File: config.mk
export PLATFORM = asap7
export DESIGN_NAME = cc_micro_sequencer
export DESIGN_NICKNAME = d
export VERILOG_FILES = /design/src/rtl/cc_seq_pkg.sv /design/src/rtl/cc_micro_addr_mux.sv /design/src/rtl/cc_micro_sequencer.sv
export SDC_FILE = /design/constraint.sdc
export NUM_CORES = 1
export LEC_CHECK = 0
export ABC_AREA = 0
export BUFFER_PORTS_ARGS = -buffer_cell BUFx2_ASAP7_75t_R
export CORE_AREA = 1.5 1.5 8.6 13.9
export CORNER = TC
export DETAILED_ROUTE_END_ITERATION = 7
export DIE_AREA = 0 0 10.1 15.4
export SLEW_MARGIN = 20
export SYNTH_ARGS = -nofsm -noshare
export SYNTH_HDL_FRONTEND = slang
export SYNTH_SLANG_ARGS = --single-unit
export TNS_END_PERCENT = 30
File: constraint.sdc
# times in ps, capacitances in fF
create_clock -name Seq_CLOCK_50 -period 613 [get_ports Seq_CLOCK_50]
set_input_delay 153.25 -clock Seq_CLOCK_50 [delete_from_list [all_inputs] [get_ports Seq_CLOCK_50]]
set_output_delay 153.25 -clock Seq_CLOCK_50 [all_outputs]
set_load 2 [all_outputs]
File: src/rtl/cc_seq_pkg.sv
// Shared encodings and defaults for the microprogram sequencer.
package cc_seq_pkg;

    localparam logic [1:0] SEL_NEXT    = 2'b00;
    localparam logic [1:0] SEL_JUMP    = 2'b01;
    localparam logic [1:0] SEL_DECODE  = 2'b10;
    localparam logic [1:0] SEL_ILLEGAL = 2'b11;

    typedef enum logic [1:0] {
        ST_RESET = 2'd0,
        ST_RUN   = 2'd1,
        ST_STALL = 2'd2,
        ST_HALT  = 2'd3
    } seq_state_e;

    localparam logic [10:0] DEFAULT_RESET_VECTOR = 11'd0;
    localparam logic [10:0] DEFAULT_TRAP_VECTOR  = 11'd2047;
    localparam logic        DECODE_PREFIX        = 1'b1;

endpackage

File: src/rtl/cc_micro_addr_mux.sv
// Combinational next micro-address selection: sequential, jump, opcode decode or trap.
module cc_micro_addr_mux
    import cc_seq_pkg::*;
#(
    parameter int                        DATAWIDTH_ADDR = 11,
    parameter int                        DATAWIDTH_SEL  = 2,
    parameter logic [DATAWIDTH_ADDR-1:0] TRAP_VECTOR    = DEFAULT_TRAP_VECTOR
) (
    input  logic [DATAWIDTH_SEL-1:0]  i_sel,
    input  logic [DATAWIDTH_ADDR-1:0] i_cur_addr,
    input  logic [DATAWIDTH_ADDR-1:0] i_jump_addr,
    input  logic [1:0]                i_ir_op,
    input  logic [5:0]                i_ir_op3,
    output logic [DATAWIDTH_ADDR-1:0] o_next_addr,
    output logic                      o_illegal
);

    logic [DATAWIDTH_ADDR-1:0] w_decode_addr;

    // Each opcode owns a 4-word slot in the upper half of the control store.
    assign w_decode_addr = DATAWIDTH_ADDR'({DECODE_PREFIX, i_ir_op, i_ir_op3, 2'b00});

    always_comb begin
        o_next_addr = i_cur_addr + 1'b1;
        o_illegal   = 1'b0;
        case (i_sel)
            SEL_NEXT:   o_next_addr = i_cur_addr + 1'b1;
            SEL_JUMP:   o_next_addr = i_jump_addr;
            SEL_DECODE: o_next_addr = w_decode_addr;
            default: begin
                o_next_addr = TRAP_VECTOR;
                o_illegal   = 1'b1;
            end
        endcase
    end

endmodule

File: src/rtl/cc_micro_sequencer.sv
// Micro-PC, issue FSM, reset synchroniser, sticky illegal-select flag and advance counter.
module cc_micro_sequencer
    import cc_seq_pkg::*;
#(
    parameter int                        DATAWIDTH_ADDR  = 11,
    parameter int                        DATAWIDTH_SEL   = 2,
    parameter int                        DATAWIDTH_COUNT = 16,
    parameter logic [DATAWIDTH_ADDR-1:0] RESET_VECTOR    = DEFAULT_RESET_VECTOR,
    parameter logic [DATAWIDTH_ADDR-1:0] TRAP_VECTOR     = DEFAULT_TRAP_VECTOR
) (
    input  logic                       Seq_CLOCK_50,
    input  logic                       Seq_RESET_InLow,
    input  logic [DATAWIDTH_SEL-1:0]   Seq_Select,
    input  logic [DATAWIDTH_ADDR-1:0]  Seq_JumpAddr,
    input  logic [1:0]                 Seq_IrOp,
    input  logic [5:0]                 Seq_IrOp3,
    input  logic                       Seq_MemReady,
    input  logic                       Seq_Halt,
    output logic [DATAWIDTH_ADDR-1:0]  Seq_Addr,
    output logic                       Seq_AddrValid,
    output logic [1:0]                 Seq_State,
    output logic                       Seq_IllegalSel,
    output logic [DATAWIDTH_COUNT-1:0] Seq_CycleCount
);

    logic [1:0]                 r_rst_sync;
    seq_state_e                 r_state;
    logic [DATAWIDTH_ADDR-1:0]  r_addr;
    logic                       r_addr_valid;
    logic                       r_illegal;
    logic [DATAWIDTH_COUNT-1:0] r_count;

    seq_state_e                 w_next_state;
    logic                       w_advance;
    logic [DATAWIDTH_ADDR-1:0]  w_mux_addr;
    logic                       w_mux_illegal;

    cc_micro_addr_mux #(
        .DATAWIDTH_ADDR (DATAWIDTH_ADDR),
        .DATAWIDTH_SEL  (DATAWIDTH_SEL),
        .TRAP_VECTOR    (TRAP_VECTOR)
    ) u_addr_mux (
        .i_sel       (Seq_Select),
        .i_cur_addr  (r_addr),
        .i_jump_addr (Seq_JumpAddr),
        .i_ir_op     (Seq_IrOp),
        .i_ir_op3    (Seq_IrOp3),
        .o_next_addr (w_mux_addr),
        .o_illegal   (w_mux_illegal)
    );

    // Assertion is immediate; release only reaches the FSM two edges later.
    always_ff @(posedge Seq_CLOCK_50 or negedge Seq_RESET_InLow) begin
        if (!Seq_RESET_InLow) begin
            r_rst_sync <= 2'b00;
        end else begin
            r_rst_sync <= {r_rst_sync[0], 1'b1};
        end
    end

    always_comb begin
        w_next_state = r_state;
        w_advance    = 1'b0;
        case (r_state)
            ST_RESET: begin
                if (r_rst_sync[1]) begin
                    w_next_state = ST_RUN;
                end
            end
            ST_RUN: begin
                if (Seq_Halt) begin
                    w_next_state = ST_HALT;
                end else if (!Seq_MemReady) begin
                    w_next_state = ST_STALL;
                end else begin
                    w_advance = 1'b1;
                end
            end
            ST_STALL: begin
                if (Seq_Halt) begin
                    w_next_state = ST_HALT;
                end else if (Seq_MemReady) begin
                    w_next_state = ST_RUN;
                    w_advance    = 1'b1;
                end
            end
            ST_HALT: begin
                if (!Seq_Halt) begin
                    w_next_state = ST_RUN;
                end
            end
            default: w_next_state = ST_RESET;
        endcase
    end

    always_ff @(posedge Seq_CLOCK_50 or negedge Seq_RESET_InLow) begin
        if (!Seq_RESET_InLow) begin
            r_state      <= ST_RESET;
            r_addr       <= RESET_VECTOR;
            r_addr_valid <= 1'b0;
            r_illegal    <= 1'b0;
            r_count      <= '0;
        end else begin
            r_state      <= w_next_state;
            r_addr_valid <= (w_next_state == ST_RUN) || (w_next_state == ST_STALL);
            if (w_advance) begin
                r_addr <= w_mux_addr;
                if (w_mux_illegal) begin
                    r_illegal <= 1'b1;
                end
                if (r_count != {DATAWIDTH_COUNT{1'b1}}) begin
                    r_count <= r_count + 1'b1;
                end
            end
        end
    end

    assign Seq_Addr       = r_addr;
    assign Seq_AddrValid  = r_addr_valid;
    assign Seq_State      = r_state;
    assign Seq_IllegalSel = r_illegal;
    assign Seq_CycleCount = r_count;

endmodule

==> flow_metrics.py, run 1 <==
metrics = {
    "routing": {
        "routedWlPerCell_um": 1.67,
        "wl_um": 645,
        "drc": 0,
        "wl_m3_um": 349,
        "vias": 2219,
        "vias_per_cell": 5.73,
        "first_pass_iters": 4,
        "ant_nets": 0,
        "m4_length_um": 61,
        "initialDrtViolationCount": 59,
        "m2_length_um": 211,
    },
    "cells_and_area": {
        "fin_cells": 387,
        "layout_commonest_cell": "BUFx2",
        "area_growth_pct": 27.6,
        "final_cell_mix": "55 x BUFx2, 36 x INVx1, 34 x TIEHIx1, 33 x DFFASRHQNx1",
        "nNetsFinal": 321,
        "n_fill_cell": 485,
        "diodes": 0,
        "drive_above_1_share_pct": 35.0,
    },
    "clocking": {
        "hold_buffers": 0,
        "clk_pin_slew_ps": 22,
        "clockRootBuffer": "BUFx4",
        "clkSinkCount": 33,
        "cts_tree": "built",
        "ctsResizeCount": 0,
        "cts_buffer_depth": 2,
        "cts_made_buffers": 5,
        "h-tree-depth": 2,
        "postCtsSetupRepairBufs": 0,
        "clock_latency_ps": 56,
    },
    "hold_path": {
        "worstHoldStart": "r_rst_sync[0]",
        "hold_end": "r_rst_sync[1]",
        "hold_depth": 1,
        "hp-class": "register to register",
    },
    "yosys": {
        "synthTopCellsByArea": "DFFASRHQNx1 43%, OA21x2 6.6%, AO21x1 5.7%",
        "yosysTopAreaCell": "DFFASRHQNx1",
        "synth.ff_latch_count": 33,
        "synth_seq_area_share_pct": 42.8,
        "synthSimpleGateAreaFrac_pct": 20.5,
        "synth_compound_area_share_pct": 22.5,
        "syn_area_sq_um": 29.3,
        "synth-adder-area-share_pct": 0,
        "synth_comb_area_leader": "compound AO/OA/AOI/OAI gates",
        "synthCells": 212,
        "synth_xor_area_share_pct": 5.28,
        "synth.distinct_cells": 31,
        "syn_avg_cell_area_sq_um": 0.138,
        "synth_top_area_share_pct": 42.8,
        "ys_warn_count": 1,
    },
    "setup_path": {
        "r2r_slack_ps": 305,
        "crit_required_ps": 460,
        "startpoint_type": "register",
        "r2r_end": "Seq_Addr[10]",
        "r2r_cells": 4,
        "path_max_fanout": 7,
        "end_kind": "output pin",
        "crit_arrival_ps": 194,
        "r2r_start": "Seq_State[1]",
        "worstSetupPathType": "register to output pin",
    },
    "sta": {
        "fmax_mhz": 2880,
        "hold_viol_final": 0,
        "setup_violations": 0,
        "period_share_pct": 56.6,
        "rsz0062_at_grt": "false",
        "finalMaxSlewViolations": 0,
        "tns_ps": 0,
        "holdWs_ps": 47.0,
        "worstMarginPinSlew_ps": 160,
        "relSlewSlack_pct": 49.9,
        "fin_worst_skew_ps": 3.82,
        "layout_min_cycle_time_ps": 347,
    },
    "die": {
        "io_pins": 56,
        "fp.coreArea_sq_um": 85.9,
        "dieHeight_um": 15.4,
        "rows": 45,
        "initial_core_util_pct": 34.0,
        "die-width_um": 10.1,
        "dieArea_sq_um": 156,
    },
    "global_routing": {
        "grt_max_degree": 34,
        "grt_overflow": 0,
        "grt.total_usage_pct": 5.34,
        "grt_pass1_vias": 2152,
        "grt_first_pass_wirelength_um": 1070,
    },
    "flow_run": {
        "cap_violations": 0,
    },
    "power": {
        "vdd_drop_max_mv": 1.36,
        "power-per-cell-area_nw_per_um2": 6670,
        "p_leak_nw": 23.9,
    },
    "status": {
        "status": "complete, no violations",
    },
    "place": {
        "hpwl_um": 515,
        "place_inst": 379,
        "gp_congestion": 0.527,
        "io_buffers": 55,
    },
}
==> critical path, stage by stage, from the launching register on <==
cell	delay, ps
DFFASRHQNx1	88
INVx1	24
BUFx2	26
==> registers in the layout, summed over array words and instances (netlist names) <==
register and flops:
Seq_CycleCount 16, Seq_Addr 11, Seq_State 2, r_rst_sync 2
Seq_AddrValid 1, Seq_IllegalSel 1
==> how the worst max path moves through the flow <==
stage	cells after the start	end	slack, ps	start
2_1_floorplan	5	Seq_CycleCount[15]	281	Seq_Halt
3_3_place_gp	5	Seq_Addr[10]	243	Seq_Select[1]
3_5_place_dp	5	Seq_Addr[10]	240	Seq_Select[1]
4_1_cts	2	Seq_State[1]	265	Seq_State[1]
5_1_grt	2	Seq_State[1]	257	Seq_State[1]
6_report	2	Seq_State[1]	266	Seq_State[1]
==> stage by stage <==
stage	area [sq um]	util, %	power [mW]	worst slack [ps]
after detailed placement	36.3	42.3	0.201	240
after floorplan	30.7	-	0.169	281
after CTS	37.3	43.4	0.253	265
after global routing	37.3	43.4	0.261	257
after global placement	36.3	42.3	0.200	243
final	37.3	43.4	0.249	266
==> area by class of cell <==
class / instances / area [sq um] / share of cell area [%]
well taps: 90 / 2.62 / 7.03
multi-input cells: 131 / 14.1 / 37.8
inverters: 36 / 1.57 / 4.22
clock buffers: 7 / 0.919 / 2.46
tie cells: 34 / 1.49 / 3.98
flip-flops and latches: 33 / 12.5 / 33.5
repair buffers: 55 / 4.01 / 10.7
clock inverters: 1 / 0.0875 / 0.234
==> cell usage after synthesis <==
library cell,instances
OR2x2,7
AND3x1,2
BUFx6f,2
AOI21x1,7
AOI211x1,1
TIEHIx1,1
XNOR2x1,7
OA211x2,4
OR5x1,8
NAND2x1,4
AO32x1,3
XNOR2x2,2
DFFASRHQNx1,33
OR4x2,2
OR3x2,1
AO22x1,2
OR4x1,9
OAI21x1,4
INVx1,36
OR3x1,11
OR5x2,1
OR2x4,2
AO221x1,2
AO21x1,19
NOR2x1,7
BUFx2,5
AND2x2,3
OAI22x1,1
OA21x2,19
NOR3x1,3
BUFx3,4
==> logic make-up (layout without fill, tap and decap cells) <==
logic type      count (synthesis)  count (layout)
simple gates                   60              60
xor+xnor                        9               9
compound gates                 62              62
other cells                     1              34
buf+inv                        47              99
flops                          33              33
==> power breakdown <==
part | internal [mW] | switching, mW
registers | 0.0818 | 0.0233
clock network | 0.0291 | 0.0228
logic | 0.0463 | 0.0458
==> routing by layer <==
| layer | track usage [%] | share of wire, % | vias to the layer above |
|---|---|---|---|
| M3 | 11.4 | 54 | 113 |
| M6 | 0 | 0 | 0 |
| M1 | - | - | 856 |
| M7 | 0 | 0 | - |
| M4 | 2.30 | 9.5 | 23 |
| M5 | 2.06 | 3.6 | 0 |
| M2 | 10.1 | 33 | 1227 |
(Power assumes the default switching activity.)
==> inputs of run 2 (changes only) <==
==> constraint.sdc (replaced) <==
# times in ps, capacitances in fF
create_clock -name Seq_CLOCK_50 -period 327 [get_ports Seq_CLOCK_50]
set_input_delay 81.75 -clock Seq_CLOCK_50 [delete_from_list [all_inputs] [get_ports Seq_CLOCK_50]]
set_output_delay 81.75 -clock Seq_CLOCK_50 [all_outputs]
set_load 2 [all_outputs]
==> run 2 against run 1 <==
Final cell count is 2.3% higher; utilization is 0.92 points higher; sequential share of layout area is 0.69 points lower; global-route usage about the same; die area unchanged; design area up 2.1%; worst hold slack got worse by 4.6 ps; register-to-register slack got worse by 270 ps; non-clock buffer count rose by 9; critical path depth is 2 higher; first-iteration DRC count is 20% higher; critical endpoint is now Seq_CycleCount[1].
==> flow_metrics.py, run 2 (synthesis results as in run 1) <==
metrics = {
    "status": {
        "status": "complete, no violations",
    },
    "clocking": {
        "postCtsSetupRepairBufs": 0,
        "cts_buffer_depth": 2,
        "clock_latency_ps": 55,
        "clockRootBuffer": "BUFx4",
        "cts_tree": "built",
        "clk_pin_slew_ps": 21,
        "hold_buffers": 0,
        "h-tree-depth": 2,
        "clkSinkCount": 33,
        "ctsResizeCount": 0,
        "cts_made_buffers": 5,
    },
    "global_routing": {
        "grt.total_usage_pct": 5.38,
        "grt_overflow": 0,
        "grt_pass1_vias": 2169,
        "grt_max_degree": 34,
        "grt_first_pass_wirelength_um": 1070,
    },
    "die": {
        "dieHeight_um": 15.4,
        "die-width_um": 10.1,
        "rows": 45,
        "io_pins": 56,
        "dieArea_sq_um": 156,
        "initial_core_util_pct": 34.0,
        "fp.coreArea_sq_um": 85.9,
    },
    "sta": {
        "finalMaxSlewViolations": 0,
        "rsz0062_at_grt": "false",
        "worstMarginPinSlew_ps": 157,
        "layout_min_cycle_time_ps": 294,
        "setup_violations": 0,
        "holdWs_ps": 42.4,
        "period_share_pct": 90.0,
        "fmax_mhz": 3400,
        "relSlewSlack_pct": 50.9,
        "tns_ps": 0,
        "fin_worst_skew_ps": 3.56,
        "hold_viol_final": 0,
    },
    "hold_path": {
        "hp-class": "input pin to asynchronous set/reset pin",
    },
    "cells_and_area": {
        "n_fill_cell": 466,
        "fin_util_pct": 44.4,
        "area_growth_pct": 30.3,
        "final_cell_mix": "55 x BUFx2, 36 x INVx1, 34 x TIEHIx1, 33 x DFFASRHQNx1",
        "diodes": 0,
        "seq_area_sq_um": 12.5,
        "nNetsFinal": 330,
        "multiInputGateArea_sq_um": 14.1,
        "fin_area_sq_um": 38.1,
        "layout_commonest_cell": "BUFx2",
        "drive_above_1_share_pct": 36.9,
        "largest_register_ffs": 16,
    },
    "setup_path": {
        "worstPathCellList": "OR5x1 > OR3x1 > OA211x2 > XNOR2x2",
        "startpoint_type": "register",
        "path_max_fanout": 11,
        "slowest_delay_ps": 79,
        "r2r_start": "Seq_CycleCount[2]",
        "crit_required_ps": 365,
        "end_kind": "register",
        "worstSetupPathType": "register to register",
        "crit_start": "Seq_CycleCount[2]",
        "crit_arrival_ps": 332,
        "crit_path_top_delay_cell": "DFFASRHQNx1",
    },
    "power": {
        "p_leak_nw": 25.1,
        "p_total_mw": 0.476,
        "power-per-cell-area_nw_per_um2": 12500,
        "vdd_drop_max_mv": 2.91,
    },
    "place": {
        "io_buffers": 55,
        "gp_congestion": 0.546,
        "dpl_cell_area_sq_um": 37.1,
        "hpwl_um": 548,
    },
    "routing": {
        "wl_um": 670,
        "m4_length_um": 63,
        "routedWlPerCell_um": 1.69,
        "vias_per_cell": 5.70,
        "vias": 2259,
        "first_pass_iters": 3,
        "m2_length_um": 213,
        "drc": 0,
        "initialDrtViolationCount": 71,
        "wl_m3_um": 367,
        "ant_nets": 0,
    },
    "flow_run": {
        "cap_violations": 0,
    },
}
## run 2: cell count changes in the layout (fill, tap and decap cells not counted), sizes merged
cell	delta
BUF	+9
## run 2: worst paths after layout
check	endpoint	slack, ps	depth (start not counted)
worst max-delay path	Seq_CycleCount[1]	33	4
worst min register to register	r_rst_sync[1]	47	1
max in group asynchronous	Seq_CycleCount[1]	242	1
worst max register to register	Seq_CycleCount[1]	33	4
min in group Seq_CLOCK_50	r_rst_sync[1]	47	1
worst min-delay path	Seq_State[0]	42	1
## run 2: metrics by stage
stage          worst slack (ps)  std cells
5_1_grt                    26.3        396
4_1_cts                    34.0        396
6_report                   32.6        396
3_5_place_dp               39.9        388
3_3_place_gp               42.5        388
2_1_floorplan              52.8        245
## run 2: power breakdown
part | switching, mW | total [mW] | internal, mW
clock network | 0.0421 | 0.0966 | 0.0545
logic | 0.0942 | 0.189 | 0.0946
registers | 0.0377 | 0.191 | 0.153
## run 2: worst max-delay path: cells and delay by family (launching register included)
| family | cells | cell delay (ps) |
|---|---|---|
| simple gates | 2 | 119 |
| compound gates | 1 | 47 |
| xor+xnor | 1 | 30 |
| flops | 1 | 79 |
## run 2: layer usage
metal | track usage, % | share of wire [%]
M2 | 9.64 | 32
M3 | 11.7 | 55
M4 | 2.46 | 9.4
M5 | 2.27 | 3.7
M6 | 0 | 0
M7 | 0 | 0
## run 2: cell type report
| cell class | count | area share [%] |
|---|---|---|
| inverter | 36 | 4.13 |
| clock buffer | 7 | 2.41 |
| tie | 34 | 3.90 |
| tap | 90 | 6.88 |
| multi-input combinational | 131 | 37.1 |
| clock inverter | 1 | 0.229 |
| sequential | 33 | 32.8 |
| timing repair buffer | 64 | 12.6 |
==> inputs of run 3 (changes only) <==
--- a/config.mk
+++ b/config.mk
@@ -11,6 +11,7 @@
 export CORNER = TC
 export DETAILED_ROUTE_END_ITERATION = 7
 export DIE_AREA = 0 0 10.1 15.4
+export PLACE_DENSITY_LB_ADDON = 0.3
 export SLEW_MARGIN = 20
 export SYNTH_ARGS = -nofsm -noshare
 export SYNTH_HDL_FRONTEND = slang
==> run 3 against run 2 <==
Clock power shrank 18%; global-route usage barely moved; clock skew is 0.29 ps lower; die area unchanged; sequential power about the same; combinational power about the same; largest power group is now combinational logic; flip-flop and latch count unchanged; total power down 3.5%; highest routed layer unchanged; largest cell class unchanged; non-clock buffer count grew 1.
==> flow_metrics.py, run 3 (synthesis results as in run 1) <==
metrics = {
    "die": {
        "fp.coreArea_sq_um": 85.9,
        "initial_core_util_pct": 34.0,
        "dieHeight_um": 15.4,
        "die-width_um": 10.1,
        "dieArea_sq_um": 156,
        "io_pins": 56,
        "rows": 45,
    },
    "cells_and_area": {
        "n_fill_cell": 476,
        "fin_cells": 396,
        "nNetsFinal": 331,
        "final_cell_mix": "56 x BUFx2, 36 x INVx1, 34 x TIEHIx1, 33 x DFFASRHQNx1",
        "area_growth_pct": 29.7,
        "largest_register_ffs": 16,
        "seq_area_sq_um": 12.5,
        "diodes": 0,
        "multiInputGateArea_sq_um": 14.1,
        "layout_commonest_cell": "BUFx2",
        "drive_above_1_share_pct": 36.9,
    },
    "place": {
        "io_buffers": 55,
        "place_inst": 389,
        "gp_congestion": 0.538,
        "hpwl_um": 537,
    },
    "setup_path": {
        "crit_path_top_delay_cell": "DFFASRHQNx1",
        "worstPathCellList": "OR5x1 > OR3x1 > OA211x2 > XNOR2x2",
        "startpoint_type": "register",
        "cp_num_buf_inv": 0,
        "crit_arrival_ps": 332,
        "r2r_start": "Seq_CycleCount[4]",
        "path_max_fanout": 11,
        "cp_top_family": "simple AND/OR/NAND/NOR gates",
        "r2r_end": "Seq_CycleCount[1]",
        "worstSetupPathType": "register to register",
        "r2r_slack_ps": 33,
        "r2r_cells": 4,
        "slowest_delay_ps": 76,
        "end_kind": "register",
        "crit_required_ps": 365,
    },
    "global_routing": {
        "grt_max_degree": 34,
        "grt_overflow": 0,
        "grt_pass1_vias": 2129,
        "grt.total_usage_pct": 5.35,
        "grt_first_pass_wirelength_um": 1070,
    },
    "sta": {
        "period_share_pct": 90.0,
        "fmax_mhz": 3400,
        "worstMarginPinSlew_ps": 147,
        "hold_viol_final": 0,
        "tns_ps": 0,
        "holdWs_ps": 43.6,
        "finalMaxSlewViolations": 0,
        "fin_worst_skew_ps": 3.27,
        "layout_min_cycle_time_ps": 294,
        "setup_violations": 0,
        "rsz0062_at_grt": "false",
        "relSlewSlack_pct": 54.2,
    },
    "routing": {
        "wl_um": 661,
        "wl_m3_um": 356,
        "drc": 0,
        "routedWlPerCell_um": 1.67,
        "vias": 2239,
        "vias_per_cell": 5.65,
        "first_pass_iters": 4,
        "ant_nets": 0,
        "m2_length_um": 223,
        "m4_length_um": 57,
        "initialDrtViolationCount": 49,
    },
    "hold_path": {
        "hp-class": "register to register",
        "worstHoldStart": "r_rst_sync[0]",
        "hold_depth": 1,
        "hold_end": "r_rst_sync[1]",
    },
    "clocking": {
        "postCtsSetupRepairBufs": 0,
        "clk_pin_slew_ps": 20,
        "cts_made_buffers": 5,
        "clock_latency_ps": 54,
        "clkSinkCount": 33,
        "hold_buffers": 0,
        "clockRootBuffer": "BUFx4",
        "ctsResizeCount": 0,
        "h-tree-depth": 2,
        "cts_buffer_depth": 2,
        "cts_tree": "built",
    },
    "status": {
        "status": "complete, no violations",
    },
    "flow_run": {
        "cap_violations": 0,
    },
    "power": {
        "p_leak_nw": 24.9,
        "vdd_drop_max_mv": 2.19,
        "power-per-cell-area_nw_per_um2": 12100,
    },
}
-- run 3: changes by cell type in the layout (fill, tap and decap cells not counted), sizes merged --
cell  change
BUF       +1
INV       -1
-- run 3: layout make-up --
type | count | area share, %
inverters | 36 | 4.15
flip-flops and latches | 33 | 32.9
well taps | 90 | 6.91
tie cells | 34 | 3.92
multi-input cells | 131 | 37.2
repair buffers | 65 | 12.9
clock buffers | 7 | 2.00
-- run 3: how the worst max path moves through the flow --
stage	start	end	slack (ps)	cells after the start
floorplan	Seq_CycleCount[0]	Seq_CycleCount[15]	53	5
global placement	Seq_CycleCount[4]	Seq_CycleCount[1]	40	4
detailed placement	Seq_CycleCount[4]	Seq_CycleCount[1]	38	4
CTS	Seq_CycleCount[4]	Seq_CycleCount[1]	33	4
global route	Seq_CycleCount[4]	Seq_CycleCount[1]	27	4
finish	Seq_CycleCount[4]	Seq_CycleCount[1]	33	4
-- run 3: metal layers --
metal  global-route usage (%)  part of all wire (%)
M6                          0                     0
M4                       2.35                   8.6
M3                       11.6                    54
M7                          0                     0
M2                       10.0                    34
M5                       1.98                   3.6
-- run 3: where the power goes --
part / switching [mW] / internal (mW)
registers: 0.0364 / 0.153
clock network: 0.0385 / 0.0408
logic: 0.0951 / 0.0956
-- run 3: stage by stage --
| stage | utilization, % | setup slack, ps | power (mW) | area, sq um |
|---|---|---|---|---|
| after floorplan | - | 52.8 | 0.317 | 30.7 |
| after global placement | 43.3 | 40.4 | 0.385 | 37.2 |
| after detailed placement | 43.3 | 38.1 | 0.386 | 37.2 |
| after CTS | 44.2 | 33.1 | 0.465 | 38.0 |
| after global routing | 44.2 | 26.6 | 0.480 | 38.0 |
| final | 44.2 | 32.7 | 0.460 | 38.0 |
-- run 3: worst register-to-register path, stage by stage, from the launching register on --
cell	delay (ps)
DFFASRHQNx1	76
OR5x1	62
OR3x1	61
OA211x2	48
XNOR2x2	31
